$ cat src/rtl/messbauer_saw_tooth_generator.sv
// Velocity-reference ramp generator for the Mossbauer drive DAC: prescaled channel counter with registered code/direction/start.
// Define MESSBAUER_SAW_TOOTH_REVERSE_SLOPE_EN for triangle mode (512 channels); default build is a 256-channel sawtooth.
module messbauer_saw_tooth_generator #(
  parameter int unsigned CLOCK_DIVIDER = 1
) (
  input  logic       clk,
  input  logic       areset,
  output logic [7:0] out_value,
  output logic [8:0] channel,
  output logic       direction,
  output logic       start
);

`ifdef MESSBAUER_SAW_TOOTH_REVERSE_SLOPE_EN
  localparam logic [8:0] LAST_CH = 9'd511;
`else
  localparam logic [8:0] LAST_CH = 9'd255;
`endif

  localparam logic [15:0] PCNT_MAX = 16'(CLOCK_DIVIDER - 1);

  logic [15:0] pcnt_q, pcnt_d;
  logic [8:0]  channel_q, channel_d;
  logic [7:0]  out_q, out_d;
  logic        dir_q, dir_d;
  logic        start_q, start_d;
  logic        tick;
  logic        wrap;

  assign tick = (pcnt_q == PCNT_MAX);
  assign wrap = (channel_q == LAST_CH);

  always_comb begin
    pcnt_d    = pcnt_q + 16'd1;
    channel_d = channel_q;
    start_d   = 1'b0;
    if (tick) begin
      pcnt_d  = '0;
      start_d = wrap;
      if (wrap) begin
        channel_d = '0;
      end else begin
        channel_d = channel_q + 9'd1;
      end
    end
  end

  // Code and direction derive from the next channel so they land in the same edge as the channel itself.
  always_comb begin
`ifdef MESSBAUER_SAW_TOOTH_REVERSE_SLOPE_EN
    out_d = channel_d[8] ? ~channel_d[7:0] : channel_d[7:0];
    dir_d = channel_d[8];
`else
    out_d = channel_d[7:0];
    dir_d = 1'b0;
`endif
  end

  always_ff @(posedge clk or posedge areset) begin
    if (areset) begin
      pcnt_q    <= '0;
      channel_q <= '0;
      out_q     <= '0;
      dir_q     <= 1'b0;
      start_q   <= 1'b0;
    end else begin
      pcnt_q    <= pcnt_d;
      channel_q <= channel_d;
      out_q     <= out_d;
      dir_q     <= dir_d;
      start_q   <= start_d;
    end
  end

  assign out_value = out_q;
  assign channel   = channel_q;
  assign direction = dir_q;
  assign start     = start_q;

endmodule

$ cat config.mk
export PLATFORM = ihp-sg13g2
export DESIGN_NAME = messbauer_saw_tooth_generator
export DESIGN_NICKNAME = d
export VERILOG_FILES = /design/src/rtl/messbauer_saw_tooth_generator.sv
export SDC_FILE = /design/constraint.sdc
export NUM_CORES = 1
export LEC_CHECK = 0
export ABC_CLOCK_PERIOD_IN_PS = 1660
export BUFFER_PORTS_ARGS = -buffer_cell sg13g2_buf_2
export CAP_MARGIN = 20
export CORE_MARGIN = 25
export CORE_UTILIZATION = 50
export CTS_BUF_LIST = sg13g2_buf_2
export CTS_CLUSTER_DIAMETER = 150
export DETAILED_ROUTE_END_ITERATION = 16
export PLACE_DENSITY = 0.71
export SETUP_SLACK_MARGIN = 0.3
export SLEW_MARGIN = 25
export SYNTH_ARGS = -nofsm -noshare
export SYNTH_HDL_FRONTEND = slang
export SYNTH_SLANG_ARGS = --single-unit
$ cat constraint.sdc
create_clock -name clk -period 1.66 [get_ports clk]
set_input_delay 0.166 -clock clk [delete_from_list [all_inputs] [get_ports clk]]
set_output_delay 0.166 -clock clk [all_outputs]
set_load 0.005 [all_outputs]
==> summary.md, run 1 <==
| Metric | Value |
|---|---|
| Status | `finished, final reports clean` |
| Finished Core Util | `0.5849` |
| Pins over their fanout limit | `0` |
| Gr ovfl total | `0` |
| Setup crit end kind | `flop` |
| Worst-margin pin slew | `0.2826 ns` |
| Initial antenna violation count | `0` |
| Worst IR Drop VDD | `1.469 mV` |
| Fin area | `2275 sq um` |
| Top delay family on crit path | `simple AND/OR/NAND/NOR gates` |
| Final setup fails | `0` |
| Crit path max fanout | `6` |
| Crit path max-delay cell type | `dfrbpq_1` |
| Total track usage | `0.03646` |
| CTS Buffer Depth | `2` |
| Min-delay worst type | `in2async` |
| Placed cell count | `114` |
| First-pass DRT Iterations | `4` |
| Core area | `3890 sq um` |
| WL/cell | `25.96 microns` |
| Crit path DAT | `1.31 ns` |
| Gpl congestion | `0.4839` |
| Yosys warns | `1` |
| Die W | `115.0 microns` |
| Worst path max stage delay | `0.27 ns` |
| Vias | `730` |
| Row cnt | `16` |
| Tapcells | `0` |
| Hold buffer count at cts | `0` |
| Syn Nets | `104` |
| Total CTS buffers | `5` |
| Post-DRT Antenna Nets | `0` |
| Worst Setup Start Kind | `flop` |
| Die height | `115.0 microns` |
| Netlist cell types | `17` |
| Post-DP Area | `2217 sq um` |
| Layout cell share with drive strength beyond 1 | `0.2149` |
| First-pass GRT wire length | `5090 microns` |
| CTS Root Cell | `buf_2` |
| Clock skew | `0.005634 ns` |
| Final std cells w/o fill | `121` |
| Vias/cell | `6.033` |
| Max Slew Vio Count | `0` |
| Final WL | `3141 microns` |
| # DRC | `0` |
| Data required time at the worst endpoint | `1.74 ns` |
| Syn avg cell area | `20.72 sq um` |
| Antenna diodes | `0` |
| Post-DP HPWL | `2380 microns` |
| Most common flop cell mapped by yosys | `dfrbpq_1` |
| Largest net degree at the start of global routing | `9` |
| Seq/Total Area, Yosys | `0.6026` |
| Period utilization | `0.7393` |
| Initial Utilization | `0.5434` |
| Area growth syn-to-layout | `7.640%` |
| Ports | `21` |
| Seq cells post-synth | `26` |
| Clock-pin transition on the worst setup and hold timing paths | `0.08 ns` |
| Power density cells | `453.2 nW/um^2` |
| Max-cap viol count | `0` |
| Leak | `112.2 nW` |
| Achievable Freq | `814.9 MHz` |
| Vias in the first global route | `797` |
| Worst Path Buf+Inv | `0` |
| CTS tree | `done` |
| Setup TNS | `0 ns` |
| Post-route minimum period | `1.227 ns` |
| H-tree depth | `2` |
| Worst skew pair latency | `0.20 ns` |
| Drt first-iter violations | `52` |
| RSZ-0062 raised after global routing | `no` |
| Cell count after synthesis | `102` |
| Kind of critical path | `reg2reg` |
| Die area | `13230 sq um` |
| NumNets Final | `123` |
| Worst-path cell chain | `and4_1 > nand4_1 > nor4_1 > xor2_1` |
| PortBufs | `19` |
| Synthesized cell area | `2114 sq um` |
| Worst rel slew slack | `0.8873` |
| Sink Count | `26` |
| Final hold vios | `0` |
-- final timing paths --
check	start	cells past startpoint	slack [ns]	end
max	pcnt_q[0]$_DFF_PP0_	4	0.43	pcnt_q[15]$_DFF_PP0_
max in group asynchronous	areset	3	1.12	pcnt_q[13]$_DFF_PP0_
min	areset	2	0.24	channel[1]$_DFFE_PP0P_
max reg2reg	pcnt_q[0]$_DFF_PP0_	4	0.43	pcnt_q[15]$_DFF_PP0_
min reg2reg	channel[8]$_DFFE_PP0P_	1	0.27	start$_DFF_PP0_
min in group clk	channel[8]$_DFFE_PP0P_	1	0.27	start$_DFF_PP0_
-- timing repair --
item	CTS	global route
gates resized for setup	0	1
setup endpoints to repair	0	1
setup buffers	0	0
-- through the flow --
step	power, mW	hold slack, ns	setup slack [ns]
after floorplan	0.8522	0.2512	0.6107
after global placement	0.8557	0.2574	0.4875
after detailed placement	0.8561	0.2568	0.4561
after CTS	1.033	0.2447	0.4122
after global routing	1.059	0.2481	0.3252
final	1.031	0.2437	0.4328
-- placed cells by master, fill, tap and decap left out, drive strengths merged --
cell    count
buf        28
dfrbpq     26
xnor2      17
nand4       8
nand2       7
xor2        6
nor4        6
nand3       5
inv         5
and4        4
nor2        3
and2        3
nor3        2
tielo       1
-- area by class of cell --
cell class	count	area [sq um]
Clock buffer	5	45.36
Clock inverter	2	10.89
Fill cell	202	1615
Inverter	3	16.33
Multi-Input combinational cell	61	718.5
Sequential cell	26	1274
Tie cell	1	7.258
Timing Repair Buffer	23	203.2
-- cells by family after synthesis --
group / after synthesis / share of synthesized area
buf+inv: 14 / 0.05408
other cells: 1 / 0.003433
simple gates: 38 / 0.1820
xor+xnor: 23 / 0.1579
flops: 26 / 0.6026
-- flip-flops by register name (all words and copies together), names as in the netlist --
name	count
channel	9
pcnt_q	16
start	1
-- Yosys cell counts (2+ instances only) --
master,n,area [sq um]
inv_1,3,16.33
and4_1,4,58.06
nor2_1,3,21.77
dfrbpq_1,26,1274
nand3_1,5,45.36
nand2_1,7,50.80
nand4_1,8,87.09
xnor2_1,17,246.8
xor2_1,6,87.09
nor3_1,2,18.14
and2_1,3,27.22
nor4_1,5,54.43
buf_1,9,65.32
-- power by group --
part	switching (mW)	total [mW]	internal (mW)
combinational	0.00833	0.0101	0.00176
sequential	0	0.827	0.827
clock	0.129	0.194	0.0644
-- per-layer routing --
| layer | track usage | routed length [microns] | vias to the layer above |
|---|---|---|---|
| Metal5 | 0 | 0 | - |
| Metal4 | 0 | 3 | 0 |
| Metal2 | 0.09331 | 1752 | 328 |
| Metal1 | - | - | 398 |
| Metal3 | 0.05682 | 1384 | 4 |
No activity file was read; power rests on OpenSTA's default activity.
==> inputs of run 2 (changes only) <==
- ABC_CLOCK_PERIOD_IN_PS: 1660 -> 1200
- clock period: 1.66 -> 1.2 ns (I/O delays scaled with it)
==> summary.md, run 2 (synthesis results as in run 1) <==
| Metric | Value |
|---|---|
| NumNets Final | `145` |
| Worst IR Drop VDD | `3.656 mV` |
| Row cnt | `16` |
| Power density cells | `557.6 nW/um^2` |
| Min-delay worst type | `in2async` |
| WL/cell | `23.95 microns` |
| CTS Root Cell | `buf_2` |
| Top delay family on crit path | `simple AND/OR/NAND/NOR gates` |
| Final WL | `3425 microns` |
| Vias in the first global route | `821` |
| Worst path max stage delay | `0.22 ns` |
| CTS tree | `done` |
| Worst skew pair latency | `0.20 ns` |
| Finished Core Util | `0.6558` |
| NetSw | `183.3 uW` |
| Antenna diodes | `0` |
| Total CTS buffers | `5` |
| Leak | `96.31 nW` |
| Gr ovfl total | `0` |
| Vias/cell | `5.713` |
| Crit path max fanout | `4` |
| Status | `finished, final reports clean` |
| Vias | `817` |
| Layout cell share with drive strength beyond 1 | `0.3636` |
| Area growth syn-to-layout | `20.69%` |
| Largest net degree at the start of global routing | `9` |
| Flip-flop count of the largest register after layout | `16` |
| Sink Count | `26` |
| Pins over their fanout limit | `0` |
| Comb pwr share | `0.010` |
| Drt first-iter violations | `40` |
| # DRC | `0` |
| Kind of critical path | `reg2reg` |
| Clock skew | `0.006936 ns` |
| Tapcells | `0` |
| Die area | `13230 sq um` |
| Die W | `115.0 microns` |
| Gpl congestion | `0.4648` |
| Routed length on Metal2 | `2015 microns` |
| Achievable Freq | `977.2 MHz` |
| Crit path max-delay cell type | `dfrbpq_2` |
| Worst rel slew slack | `0.9134` |
| Clock-pin transition on the worst setup and hold timing paths | `0.08 ns` |
| Max-cap viol count | `0` |
| Final setup fails | `0` |
| Worst Setup Start Kind | `flop` |
| Hold slack | `0.2316 ns` |
| Setup crit end kind | `flop` |
| Die height | `115.0 microns` |
| Most frequent cells in the layout | `buf_2 (28), buf_1 (20), xnor2_1 (17)` |
| Total track usage | `0.03798` |
| Clock share of power | `0.183` |
| Sw frac | `0.1289` |
| Core area | `3890 sq um` |
| Metal4 Wirelength | `13 microns` |
| Top reg by flops | `pcnt_q` |
| Pint | `1.239 mW` |
| Initial Utilization | `0.5434` |
| Max Slew Vio Count | `0` |
| Ports | `21` |
| First-pass GRT wire length | `5349 microns` |
| Worst Path Buf+Inv | `2` |
| DR WL Metal3 | `1395 microns` |
| Final hold vios | `0` |
| Post-route minimum period | `1.023 ns` |
| Worst-path cell chain | `and4_2 > nand4_1 > buf_4 > buf_1 > nor3_2 > xor2_1` |
| Crit path DAT | `1.11 ns` |
| PortBufs | `19` |
| Period utilization | `0.8528` |
| Commonest non-fill, non-tap cell in the layout | `buf_2` |
| Post-DRT Antenna Nets | `0` |
| Worst-margin pin slew | `0.2172 ns` |
| Data required time at the worst endpoint | `1.29 ns` |
| Initial antenna violation count | `0` |
| CTS Buffer Depth | `2` |
| H-tree depth | `2` |
| Post-DP HPWL | `2395 microns` |
| Seq pwr share | `0.807` |
| First-pass DRT Iterations | `2` |
| Setup TNS | `0 ns` |
| RSZ-0062 raised after global routing | `yes` |
## run 2: changes by cell type in the layout (fill, tap and decap cells not counted), sizes merged
cell  change
buf      +22
## run 2: worst register-to-register path, stage delays in order (launching register included)
cell and delay, ns:
dfrbpq_2 0.22, and4_2 0.21, nand4_1 0.11, buf_4 0.12, buf_1 0.07, nor3_2 0.07, xor2_1 0.11
## run 2: final timing paths
kind | startpoint | endpoint | slack, ns | depth (start not counted)
worst max register to register | pcnt_q[2]$_DFF_PP0_ | pcnt_q[12]$_DFF_PP0_ | 0.18 | 6
max in group asynchronous | areset | channel[7]$_DFFE_PP0P_ | 0.68 | 3
worst max-delay path | pcnt_q[2]$_DFF_PP0_ | pcnt_q[12]$_DFF_PP0_ | 0.18 | 6
worst min register to register | channel[8]$_DFFE_PP0P_ | start$_DFF_PP0_ | 0.27 | 1
min in group clk | channel[8]$_DFFE_PP0P_ | start$_DFF_PP0_ | 0.27 | 1
worst min-delay path | areset | pcnt_q[11]$_DFF_PP0_ | 0.23 | 2
## run 2: what timing repair did
item,4_1_cts,5_1_grt
gates resized for setup,16,4
setup endpoints to repair,20,20
pin swaps,7,5
hold endpoints to repair,0,0
setup buffers,12,9
hold buffers,0,0
## run 2: final cells by class
class                      count  area (sq um)
fill                         198          1339
sequential                    26          1295
multi-input combinational     61         792.9
timing repair buffer          45         382.8
clock buffer                   5         45.36
inverter                       3         16.33
clock inverter                 2         10.89
tie                            1         7.258
## run 2: power by group through the flow
stage | combinational, mW | clock (mW) | sequential, mW
2_1_floorplan | 0.00904 | 0 | 1.17
3_3_place_gp | 0.0139 | 0 | 1.17
3_5_place_dp | 0.0144 | 0 | 1.17
4_1_cts | 0.0146 | 0.267 | 1.15
5_1_grt | 0.0163 | 0.303 | 1.14
6_report | 0.0143 | 0.260 | 1.15
## run 2: routing by layer
metal | global-route usage | vias to the layer above | part of all wire
Metal5 | 0 | - | 0
Metal4 | 0 | 0 | 0.0038
Metal3 | 0.05570 | 4 | 0.41
Metal2 | 0.1018 | 373 | 0.59
Metal1 | - | 440 | -
## run 2: per-stage QoR
stage | setup WS, ns | instance area (sq um) | power [mW] | cells
5_1_grt | 0.1201 | 2551 | 1.462 | 143
3_5_place_dp | 0.06587 | 2244 | 1.185 | 115
6_report | 0.1767 | 2551 | 1.422 | 143
2_1_floorplan | 0.2137 | 2146 | 1.180 | 102
3_3_place_gp | 0.1009 | 2244 | 1.184 | 115
4_1_cts | 0.1931 | 2477 | 1.428 | 134
==> inputs of run 3 (changes only) <==
- ABC_CLOCK_PERIOD_IN_PS: 1200 -> 900
- PLACE_DENSITY: 0.71 -> 0.74
- clock period: 1.2 -> 0.9 ns (I/O delays scaled with it)
==> summary.md, run 3 (synthesis results as in run 1) <==
| Metric | Value |
|---|---|
| Largest net degree at the start of global routing | `9` |
| Worst-margin pin slew | `0.1694 ns` |
| Leak | `79.44 nW` |
| Reg-to-Reg Start | `pcnt_q[8]$_DFF_PP0_` |
| Commonest non-fill, non-tap cell in the layout | `buf_1` |
| First-pass DRT Iterations | `4` |
| Period utilization | `1.173` |
| Die W | `115.0 microns` |
| Sink Count | `26` |
| Crit path DAT | `1.15 ns` |
| Filler Cell Count | `146` |
| Data required time at the worst endpoint | `1.00 ns` |
| Worst rel slew slack | `0.9324` |
| Worst r2r dst | `channel[3]$_DFFE_PP0P_` |
| Min-delay worst type | `in2async` |
| Row cnt | `16` |
| CP startpoint | `pcnt_q[8]$_DFF_PP0_` |
| CTS Buffer Depth | `2` |
| Worst IR Drop VDD | `3.495 mV` |
| Metal4 Wirelength | `99 microns` |
| Max Slew Vio Count | `0` |
| Power density cells | `623.2 nW/um^2` |
| Placed cell count | `141` |
| Vias in the first global route | `928` |
| WL/cell | `25.05 microns` |
| Most frequent cells in the layout | `buf_1 (30), buf_2 (29), buf_8 (19)` |
| Ports | `21` |
| Vias | `992` |
| Post-route minimum period | `1.056 ns` |
| Initial Utilization | `0.5434` |
| # DRC | `0` |
| CTS tree | `done` |
| Gpl congestion | `0.4771` |
| Flip-flop count of the largest register after layout | `16` |
| Worst skew pair latency | `0.21 ns` |
| Worst R2R Setup Slack | `-0.16 ns` |
| NumNets Final | `174` |
| Tapcells | `0` |
| Routed length on Metal2 | `2587 microns` |
| Worst Setup Start Kind | `flop` |
| Vias/cell | `5.734` |
| Core area | `3890 sq um` |
| Worst path max stage delay | `0.23 ns` |
| Max-cap viol count | `0` |
| DR WL Metal3 | `1646 microns` |
| Kind of critical path | `reg2reg` |
| Final hold vios | `0` |
| Layout cell share with drive strength beyond 1 | `0.4740` |
| Top delay family on crit path | `simple AND/OR/NAND/NOR gates` |
| Setup crit end kind | `flop` |
| Post-DRT Antenna Nets | `0` |
| CTS Root Cell | `buf_2` |
| R2R depth | `5` |
| Antenna diodes | `0` |
| Hold buffer count at cts | `0` |
| Drt first-iter violations | `55` |
| Die area | `13230 sq um` |
| Post-DP HPWL | `2616 microns` |
| Number of cells on the critical path | `5` |
| Status | `finished, violations left` |
| Final WL | `4333 microns` |
| Total CTS buffers | `5` |
| Final setup fails | `22` |
| Die height | `115.0 microns` |
| Final std cells w/o fill | `173` |
| First-pass GRT wire length | `6156 microns` |
| H-tree depth | `2` |
| PortBufs | `19` |
| Gr ovfl total | `0` |
| PnR worst setup slack | `-0.1556 ns` |
| Top reg by flops | `pcnt_q` |
| Area growth syn-to-layout | `46.70%` |
| Total track usage | `0.04445` |
| Place WS | `-0.1398 ns` |
| Fin area | `3101 sq um` |
| Achievable Freq | `947.4 MHz` |
| Failing checks | `setup timing` |
| Post-DP Area | `2457 sq um` |
| Worst-path cell chain | `nor4_2 > and4_1 > buf_8 > nand4_1 > xnor2_1` |
| Worst Path Buf+Inv | `1` |
| Crit path max fanout | `7` |
| Clock-pin transition on the worst setup and hold timing paths | `0.08 ns` |
| Pins over their fanout limit | `0` |
| Crit path max-delay cell type | `and4_1` |
| RSZ-0062 raised after global routing | `yes` |
| Worst setup endpoint | `channel[3]$_DFFE_PP0P_` |
| Initial antenna violation count | `0` |
| Clock skew | `0.01667 ns` |
==> run 3: changes by cell type in the layout (fill, tap and decap cells not counted), sizes merged <==
cell	delta
buf	+30
==> run 3: where the power goes <==
group	switching (mW)	internal [mW]
Sequential	0	1.53
Combinational	0.0173	0.00440
Clock	0.239	0.140
==> run 3: area by class of cell <==
class,instances,area [sq um],area share
Clock buffer,6,54.43,0.01755
Clock inverter,2,10.89,0.003511
Inverter,3,18.14,0.005851
Multi-Input combinational cell,61,802.0,0.2586
Sequential cell,26,1305,0.4207
Tie cell,1,7.258,0.002341
Timing Repair Buffer,74,903.6,0.2914
==> run 3: layer usage <==
metal	part of all wire	GRT usage
Metal2	0.60	0.1275
Metal4	0.023	0
Metal3	0.38	0.05879
Metal5	0	0
==> run 3: per-stage QoR <==
stage	util	TNS (ns)	total power, mW	hold WS, ns
after floorplan	-	-0.5777	1.573	0.2451
after global placement	0.6315	-1.116	1.581	0.2528
after detailed placement	0.6315	-1.384	1.582	0.2638
after CTS	0.7141	-1.145	1.941	0.1302
after global routing	0.7971	-3.272	1.979	0.1179
final	0.7971	-1.918	1.932	0.1412
==> run 3: how the worst min path moves through the flow <==
stage / slack, ns / from / endpoint / cells past startpoint
detailed placement: 0.26 / channel[8]$_DFFE_PP0P_ / start$_DFF_PP0_ / 1
global route: 0.12 / areset / pcnt_q[8]$_DFF_PP0_ / 2
floorplan: 0.25 / start$_DFF_PP0_ / start / 0
CTS: 0.13 / areset / pcnt_q[7]$_DFF_PP0_ / 2
global placement: 0.25 / channel[8]$_DFFE_PP0P_ / start$_DFF_PP0_ / 1
finish: 0.14 / areset / pcnt_q[7]$_DFF_PP0_ / 2
==> run 3: what timing repair did <==
item | CTS | global route
endpoints found under the hold margin | 0 | 0
pin swaps | 11 | 13
cloned | 0 | 0
setup endpoints to repair | 41 | 43
setup buffers | 15 | 9
resized for setup | 33 | 28
